### config.mk
export PLATFORM = asap7
export DESIGN_NAME = dsm_bridge_driver
export DESIGN_NICKNAME = d
export VERILOG_FILES = /design/src/rtl/dsm_pkg.sv /design/src/rtl/bridge_leg.sv /design/src/rtl/dsm_bridge_driver.sv
export SDC_FILE = /design/constraint.sdc
export NUM_CORES = 1
export LEC_CHECK = 0
export BUFFER_PORTS_ARGS = -buffer_cell BUFx2_ASAP7_75t_R
export CAP_MARGIN = 20
export CORE_MARGIN = 1
export CORE_UTILIZATION = 55
export CORNER = BC
export DETAILED_ROUTE_END_ITERATION = 8
export HOLD_SLACK_MARGIN = 2.0
export PLACE_DENSITY_LB_ADDON = 0.05
export SLEW_MARGIN = 20
export SYNTH_ARGS = -nofsm -noshare
export SYNTH_HDL_FRONTEND = slang
export SYNTH_SLANG_ARGS = --single-unit
### constraint.sdc
# times in ps, capacitances in fF
create_clock -name clock -period 380 [get_ports clock]
set_input_delay 76 -clock clock [delete_from_list [all_inputs] [get_ports clock]]
set_output_delay 76 -clock clock [all_outputs]
set_load 2 [all_outputs]
### src/rtl/dsm_pkg.sv
// Shared types and code constants for the delta-sigma bridge driver slice.
package dsm_pkg;

    typedef enum logic [1:0] {
        OFF  = 2'd0,
        LO   = 2'd1,
        HI   = 2'd2,
        DEAD = 2'd3
    } leg_state_t;

    localparam logic [1:0] PWM_ZERO    = 2'b00;
    localparam logic [1:0] PWM_POS     = 2'b01;
    localparam logic [1:0] PWM_NEG     = 2'b11;
    localparam logic [1:0] PWM_ILLEGAL = 2'b10;

endpackage

### src/rtl/bridge_leg.sv
// One half-bridge leg: OFF/LO/HI/DEAD FSM with a dead-time counter that is
// loaded on DEAD entry and never restarted by target changes while dead.
module bridge_leg
    import dsm_pkg::*;
#(
    parameter int unsigned DEAD_CYCLES = 4
) (
    input  logic clock,
    input  logic reset,
    input  logic target_hi,
    input  logic force_off,
    output logic gate_h,
    output logic gate_l
);

    localparam logic [7:0] DEAD_LOAD = 8'(DEAD_CYCLES - 1);

    leg_state_t state_q, state_d;
    logic [7:0] cnt_q, cnt_d;

    always_ff @(posedge clock) begin
        if (reset) begin
            state_q <= OFF;
            cnt_q   <= '0;
        end else begin
            state_q <= state_d;
            cnt_q   <= cnt_d;
        end
    end

    always_comb begin
        state_d = state_q;
        cnt_d   = cnt_q;
        if (force_off) begin
            state_d = OFF;
            cnt_d   = '0;
        end else begin
            case (state_q)
                OFF: begin
                    state_d = DEAD;
                    cnt_d   = DEAD_LOAD;
                end
                LO: begin
                    if (target_hi) begin
                        state_d = DEAD;
                        cnt_d   = DEAD_LOAD;
                    end
                end
                HI: begin
                    if (!target_hi) begin
                        state_d = DEAD;
                        cnt_d   = DEAD_LOAD;
                    end
                end
                DEAD: begin
                    // Expiry picks up whatever the target is now.
                    if (cnt_q == '0) begin
                        state_d = target_hi ? HI : LO;
                    end else begin
                        cnt_d = cnt_q - 8'd1;
                    end
                end
                default: begin
                    state_d = OFF;
                    cnt_d   = '0;
                end
            endcase
        end
    end

    always_comb begin
        gate_h = (state_q == HI);
        gate_l = (state_q == LO);
    end

endmodule

### src/rtl/dsm_bridge_driver.sv
// H-bridge gate driver: decodes ternary PWM codes into two dead-timed legs,
// latches faults and counts illegal codes.
module dsm_bridge_driver
    import dsm_pkg::*;
#(
    parameter int unsigned DEAD_CYCLES = 4,
    parameter int unsigned CNT_W       = 8
) (
    input  logic             clock,
    input  logic             reset,
    input  logic [1:0]       pwm_i,
    input  logic             en_i,
    input  logic             fault_i,
    input  logic             fault_clr_i,
    output logic             gate_ah_o,
    output logic             gate_al_o,
    output logic             gate_bh_o,
    output logic             gate_bl_o,
    output logic             fault_o,
    output logic             illegal_o,
    output logic [CNT_W-1:0] illegal_cnt_o
);

    logic             fault_q, fault_d;
    logic             illegal_q, illegal_d;
    logic [CNT_W-1:0] cnt_q, cnt_d;
    logic             a_hi, b_hi, force_off;

    always_comb begin
        a_hi = (pwm_i == PWM_POS);
        b_hi = (pwm_i == PWM_NEG);
        // A raw fault_i also forces off so gates drop on the same edge the latch sets.
        force_off = ~en_i | fault_i | fault_q;
    end

    always_comb begin
        fault_d = fault_q;
        if (fault_i) begin
            fault_d = 1'b1;
        end else if (fault_clr_i) begin
            fault_d = 1'b0;
        end
        illegal_d = (pwm_i == PWM_ILLEGAL);
        cnt_d     = cnt_q;
        if (illegal_d && (cnt_q != '1)) begin
            cnt_d = cnt_q + 1'b1;
        end
    end

    always_ff @(posedge clock) begin
        if (reset) begin
            fault_q   <= 1'b0;
            illegal_q <= 1'b0;
            cnt_q     <= '0;
        end else begin
            fault_q   <= fault_d;
            illegal_q <= illegal_d;
            cnt_q     <= cnt_d;
        end
    end

    bridge_leg #(
        .DEAD_CYCLES(DEAD_CYCLES)
    ) u_leg_a (
        .clock    (clock),
        .reset    (reset),
        .target_hi(a_hi),
        .force_off(force_off),
        .gate_h   (gate_ah_o),
        .gate_l   (gate_al_o)
    );

    bridge_leg #(
        .DEAD_CYCLES(DEAD_CYCLES)
    ) u_leg_b (
        .clock    (clock),
        .reset    (reset),
        .target_hi(b_hi),
        .force_off(force_off),
        .gate_h   (gate_bh_o),
        .gate_l   (gate_bl_o)
    );

    assign fault_o       = fault_q;
    assign illegal_o     = illegal_q;
    assign illegal_cnt_o = cnt_q;

endmodule

==> flow_metrics.env, run 1 <==
export IMPL_arrival_ps=135
export IMPL_dr_first_iter_drc_count=8
export IMPL_regArea_sq_um=8.75
export IMPL_die_area_sq_um=72.4
export IMPL_syn_avg_cell_area_sq_um=0.126
export IMPL_grt_usage_pct=7.40
export IMPL_fin_skew_ps=3.89
export IMPL_grt_overflow=0
export IMPL_ir_drop_v=0.00240
export IMPL_firstDrtPassIters=2
export IMPL_max_stage_delay_ps=51
export IMPL_cp_cell_sequence="INVx1 > AND2x2 > BUFx2"
export IMPL_syn_inst=185
export IMPL_finalCriticalPeriod_ps=211
export IMPL_ys_ff_latch=30
export IMPL_path_class="flop to output pin"
export IMPL_root_buffer="BUFx2"
export IMPL_ant_nets=0
export IMPL_grt_max_degree=19
export IMPL_fmax_mhz=4730
export IMPL_tightest_slew_ps=83.7
export IMPL_post_cts_setup_buffers=0
export IMPL_cts_num_sinks=30
export IMPL_clock_path_buffers=2
export IMPL_area_growth_pct=12.6
export IMPL_p_leak_nw=16.1
export IMPL_grt_pass1_wl_microns=665
export IMPL_synth_yosys_seq_area_share_pct=37.5
export IMPL_fillers=202
export IMPL_nets=213
export IMPL_relSlewSlack_pct=73.9
export IMPL_min_delay_start="u_leg_a.cnt_q[7]$_SDFFE_PP0P_"
export IMPL_io_pins=21
export IMPL_cp_start_kind="flop"
export IMPL_netlist_area_sq_um=23.3
export IMPL_n_antenna_cell=0
export IMPL_drt_total_wl_microns=392
export IMPL_crit_path_end_kind="output pin"
export IMPL_period_share_pct=55.6
export IMPL_clkLatencyLatePin_ps=37
export IMPL_crit_family="flip-flops"
export IMPL_post_drt_wl_per_cell_microns=1.55
export IMPL_required_ps=304
export IMPL_max_cap_viol_count=0
export IMPL_multi_input_area_sq_um=12.7
export IMPL_cts_htree_levels=2
export IMPL_cts_hold_buf=0
export IMPL_floorplan_rows=23
export IMPL_fin_util_pct=65.2
export IMPL_fp_coreArea_sq_um=40.2
export IMPL_route_vias_total=1680
export IMPL_dp_cells=245
export IMPL_die_width_microns=8.51
export IMPL_tritoncts="done"
export IMPL_rsz0062_at_grt="false"
export IMPL_reg2reg_from="u_leg_b.state_q[1]$_SDFFE_PP0P_"
export IMPL_maxSlewViolCount=0
export IMPL_drc=0
export IMPL_dp_final_hpwl_microns=300
export IMPL_hold_viol_final=0
export IMPL_die_y_microns=8.51
export IMPL_clk_pin_slew_ps=22
export IMPL_drive_above_1_share_pct=33.8
export IMPL_critical_path_startpoint="u_leg_b.state_q[0]$_SDFFE_PP0P_"
export IMPL_hold_path_class="flop to flop"
export IMPL_yosys_warnings=1
export IMPL_grt_pass1_vias=1594
export IMPL_fin_tns_setup_ps=0
export IMPL_gp_congestion=0.534
export IMPL_instances_no_fill=253
export IMPL_setup_viol=0
export IMPL_syn_nets=192
export IMPL_holdWs_ps=37.2
export IMPL_path_max_fanout=5
export IMPL_via_per_inst=6.64
export IMPL_power_density_nw_per_um2=8870
export IMPL_io_buffers=20
export IMPL_path_buf_inv=2
export IMPL_cts_buffers=5
export IMPL_place_ws_ps=147
export IMPL_synth_cell_types=33
export IMPL_cp_slowest_cell="DFFHQNx1"
export IMPL_status="complete, no violations"
export IMPL_initial_core_util_pct=57.9
export IMPL_cts_resized=0
export IMPL_setup_slack_ps=169
[layout by cell type, fill, tap and decap left out, types with 2 or more instances in the layout]
cell,Yosys,layout
NOR2x1,9,9
AND3x2,4,4
AND2x2,9,9
AO21x1,11,11
OA211x2,5,5
OA21x2,13,13
AOI211x1,4,4
OR2x2,4,4
INVx1,26,26
NAND3x1,2,2
OR3x1,10,10
AO221x1,2,2
AOI21x1,10,10
AND5x1,3,3
INVx2,2,2
NAND2x1,6,6
OR4x1,3,3
AND3x1,7,7
OAI21x1,3,3
OAI22x1,2,2
AO32x1,4,4
AND4x1,4,4
DFFHQNx1,30,30
BUFx2,1,26
[metrics by stage]
step | area (sq um) | power, W
3_3_place_gp | 25.5 | 0.000150
5_1_grt | 26.2 | 0.000238
4_1_cts | 26.2 | 0.000233
3_5_place_dp | 25.5 | 0.000151
6_report | 26.2 | 0.000233
2_1_floorplan | 23.3 | 0.000146
[synth_stat cells, drive strengths merged]
cell | count | area [sq um]
OA211 | 5 | 0.583
OAI22 | 2 | 0.292
OR3 | 12 | 1.11
AND2 | 9 | 0.787
AND5 | 3 | 0.350
OR2 | 4 | 0.350
NAND2 | 6 | 0.525
AO32 | 4 | 0.467
AOI21 | 10 | 1.17
INV | 28 | 1.25
OR4 | 4 | 0.423
OA21 | 13 | 1.33
AOI211 | 4 | 0.700
NOR2 | 9 | 0.787
AO221 | 2 | 0.292
AO21 | 11 | 0.962
NOR3 | 1 | 0.160
OAI21 | 3 | 0.350
AND4 | 5 | 0.525
BUF | 6 | 0.656
XNOR2 | 1 | 0.160
DFFHQN | 30 | 8.75
NAND3 | 2 | 0.321
AND3 | 11 | 1.02
[power by group]
group / total, W / internal, W / switching (W)
Sequential: 0.000123 / 0.000120 / 0.00000284
Combinational: 0.0000226 / 0.00000992 / 0.0000127
Clock: 0.0000868 / 0.0000449 / 0.0000419
Total: 0.000233 / 0.000175 / 0.0000574
[registers in the layout, summed over array words and instances, names as in the netlist]
signal,count
illegal_cnt_o,8
u_leg_a.cnt_q,8
u_leg_b.cnt_q,8
u_leg_a.state_q,2
u_leg_b.state_q,2
fault_o,1
illegal_o,1
[worst paths after layout]
kind / to / slack (ps) / depth (start not counted)
setup / recovery: gate_bl_o / 169 / 3
hold / removal: u_leg_a.cnt_q[7]$_SDFFE_PP0P_ / 37 / 1
setup reg to reg: u_leg_b.cnt_q[0]$_SDFFE_PP0P_ / 206 / 4
hold reg to reg: u_leg_a.cnt_q[7]$_SDFFE_PP0P_ / 37 / 1
[layer usage]
| metal | routed length, microns | vias to the layer above | GRT usage, % |
|---|---|---|---|
| M1 | - | 692 | - |
| M2 | 149 | 888 | 15.7 |
| M3 | 196 | 79 | 14.6 |
| M4 | 30 | 21 | 2.44 |
| M5 | 16 | 0 | 3.50 |
| M6 | 0 | 0 | 0 |
| M7 | 0 | - | 0 |
[cells by family after synthesis]
| kind of cell | Yosys count | share of synthesized area (%) |
|---|---|---|
| DFF | 30 | 37.5 |
| xor gates and xnor gates | 1 | 0.688 |
| buffers and inverters | 34 | 8.19 |
| and+or+nand+nor | 66 | 27.3 |
| AOI/OAI and AO/OA | 54 | 26.3 |
[cell type report]
type                            instances  area share [%]
Multi-Input combinational cell        121            48.2
Sequential cell                        30            33.3
Timing Repair Buffer                   20            5.56
Tap cell                               46            5.11
Inverter                               28            4.78
Clock buffer                            8            3.00
Note: power is estimated with default switching activity, not from simulation.
==> inputs of run 2 (changes only) <==
==> constraint.sdc (replaced) <==
# times in ps, capacitances in fF
create_clock -name clock -period 210 [get_ports clock]
set_input_delay 42 -clock clock [delete_from_list [all_inputs] [get_ports clock]]
set_output_delay 42 -clock clock [all_outputs]
set_load 2 [all_outputs]
==> run 2 against run 1 <==
Net effect:
- clock power increased by 51%
- total power increased by 71%
- utilization increased by 0.47 points
- sequential share of layout area down 0.24 points
- wire length grew 2.6%
- critical path type unchanged
- critical endpoint unchanged
- largest cell class unchanged
==> flow_metrics.env, run 2 (synthesis results as in run 1) <==
export IMPL_fin_util_pct=65.7
export IMPL_post_cts_setup_buffers=0
export IMPL_area_growth_pct=13.4
export IMPL_period_share_pct=84.5
export IMPL_final_cell_mix="DFFHQNx1, INVx1, BUFx2"
export IMPL_grt_max_degree=14
export IMPL_grt_pass1_wl_microns=680
export IMPL_crit_path_end_kind="output pin"
export IMPL_io_pins=21
export IMPL_power_frac_comb_pct=10.9
export IMPL_drc=0
export IMPL_max_cap_viol_count=0
export IMPL_grt_overflow=0
export IMPL_grt_usage_pct=7.58
export IMPL_hold_viol_final=0
export IMPL_dp_final_hpwl_microns=306
export IMPL_dr_first_iter_drc_count=15
export IMPL_post_drt_wl_per_cell_microns=1.56
export IMPL_layout_commonest_cell="DFFHQNx1"
export IMPL_fmax_mhz=5640
export IMPL_power_density_nw_per_um2=15000
export IMPL_fin_skew_ps=3.97
export IMPL_setup_slack_ps=32.6
export IMPL_setup_viol=0
export IMPL_gp_congestion=0.536
export IMPL_grt_pass1_vias=1603
export IMPL_min_delay_start="reset"
export IMPL_via_per_inst=6.70
export IMPL_cts_hold_buf=0
export IMPL_m2Wirelength_microns=161
export IMPL_die_y_microns=8.51
export IMPL_clock_path_buffers=2
export IMPL_critical_path_startpoint="u_leg_b.state_q[0]$_SDFFE_PP0P_"
export IMPL_report_power_total_w=0.000397
export IMPL_fillers=221
export IMPL_reg2reg_from="illegal_cnt_o[0]$_SDFFE_PP0P_"
export IMPL_fp_coreArea_sq_um=40.2
export IMPL_clkLatencyLatePin_ps=39
export IMPL_initial_core_util_pct=57.9
export IMPL_firstDrtPassIters=2
export IMPL_pwr_share_seq_pct=56.0
export IMPL_floorplan_rows=23
export IMPL_drt_total_wl_microns=402
export IMPL_io_buffers=20
export IMPL_arrival_ps=135
export IMPL_p_sw_w=0.000111
export IMPL_p_int_w=0.000286
export IMPL_switching_share_pct=28.0
export IMPL_fin_tns_setup_ps=0
export IMPL_tritoncts="done"
export IMPL_p_clk_share_pct=33.1
export IMPL_route_vias_total=1723
export IMPL_clk_pin_slew_ps=25
export IMPL_path_class="flop to output pin"
export IMPL_nets=217
export IMPL_place_ws_ps=32.7
export IMPL_m3_length_microns=194
export IMPL_wl_m4_microns=29
export IMPL_die_area_sq_um=72.4
export IMPL_finalCriticalPeriod_ps=177
export IMPL_holdWs_ps=14.5
export IMPL_cp_start_kind="flop"
export IMPL_tightest_slew_ps=63.8
export IMPL_cts_resized=0
export IMPL_status="complete, no violations"
export IMPL_ant_nets=0
export IMPL_root_buffer="BUFx2"
export IMPL_hold_path_class="input pin to flop"
export IMPL_p_leak_nw=16.3
export IMPL_n_antenna_cell=0
export IMPL_ir_drop_v=0.00501
export IMPL_rsz0062_at_grt="false"
export IMPL_die_width_microns=8.51
export IMPL_relSlewSlack_pct=80.1
export IMPL_maxSlewViolCount=0
export IMPL_cts_num_sinks=30
export IMPL_path_max_fanout=5
export IMPL_cts_htree_levels=2
export IMPL_required_ps=168
export IMPL_drive_above_1_share_pct=35.1
export IMPL_cts_buffers=5
-- run 2: changes by cell type in the layout (fill, tap and decap cells not counted), sizes merged --
cell	before	now
INV	28	30
BUF	28	30
-- run 2: power by group through the flow --
stage / sequential (W) / clock (W) / combinational [W]
4_1_cts: 0.000223 / 0.000131 / 0.0000432
6_report: 0.000222 / 0.000131 / 0.0000431
5_1_grt: 0.000223 / 0.000138 / 0.0000450
3_3_place_gp: 0.000231 / 0 / 0.0000426
3_5_place_dp: 0.000231 / 0 / 0.0000431
2_1_floorplan: 0.000231 / 0 / 0.0000338
-- run 2: per-layer routing --
layer,vias up,GRT usage [%],part of all wire (%)
M1,700,-,-
M2,936,16.3,40
M3,67,14.7,48
M4,20,3.04,7.2
M5,0,3.06,4.2
M6,0,0,0
M7,-,0,0
-- run 2: layout make-up --
| cell class | count | area [sq um] | share of cell area [%] |
|---|---|---|---|
| clock buffer | 6 | 0.481 | 1.82 |
| clock inverter | 2 | 0.146 | 0.552 |
| inverter | 28 | 1.25 | 4.74 |
| multi-input combinational | 121 | 12.7 | 47.9 |
| sequential | 30 | 8.75 | 33.1 |
| tap | 46 | 1.34 | 5.07 |
| timing repair buffer | 24 | 1.81 | 6.84 |
-- run 2: worst max-delay path, cell delays in order (launching register included) --
cell and delay, ps:
DFFHQNx1 50, INVx1 15, AND2x2 17, BUFx2 14
-- run 2: worst paths after layout --
| kind | to | slack (ps) | cells after the start |
|---|---|---|---|
| worst max-delay path | gate_bl_o | 33 | 3 |
| worst min-delay path | illegal_cnt_o[7]$_SDFFE_PP0P_ | 14 | 2 |
| worst max register to register | illegal_cnt_o[3]$_SDFFE_PP0P_ | 42 | 4 |
| worst min register to register | u_leg_b.cnt_q[7]$_SDFFE_PP0P_ | 37 | 1 |
-- run 2: per-stage QoR --
stage	instances	area, sq um
final	257	26.4
after CTS	257	26.4
after global placement	249	25.8
after detailed placement	249	25.8
after floorplan	185	23.3
after global routing	257	26.4
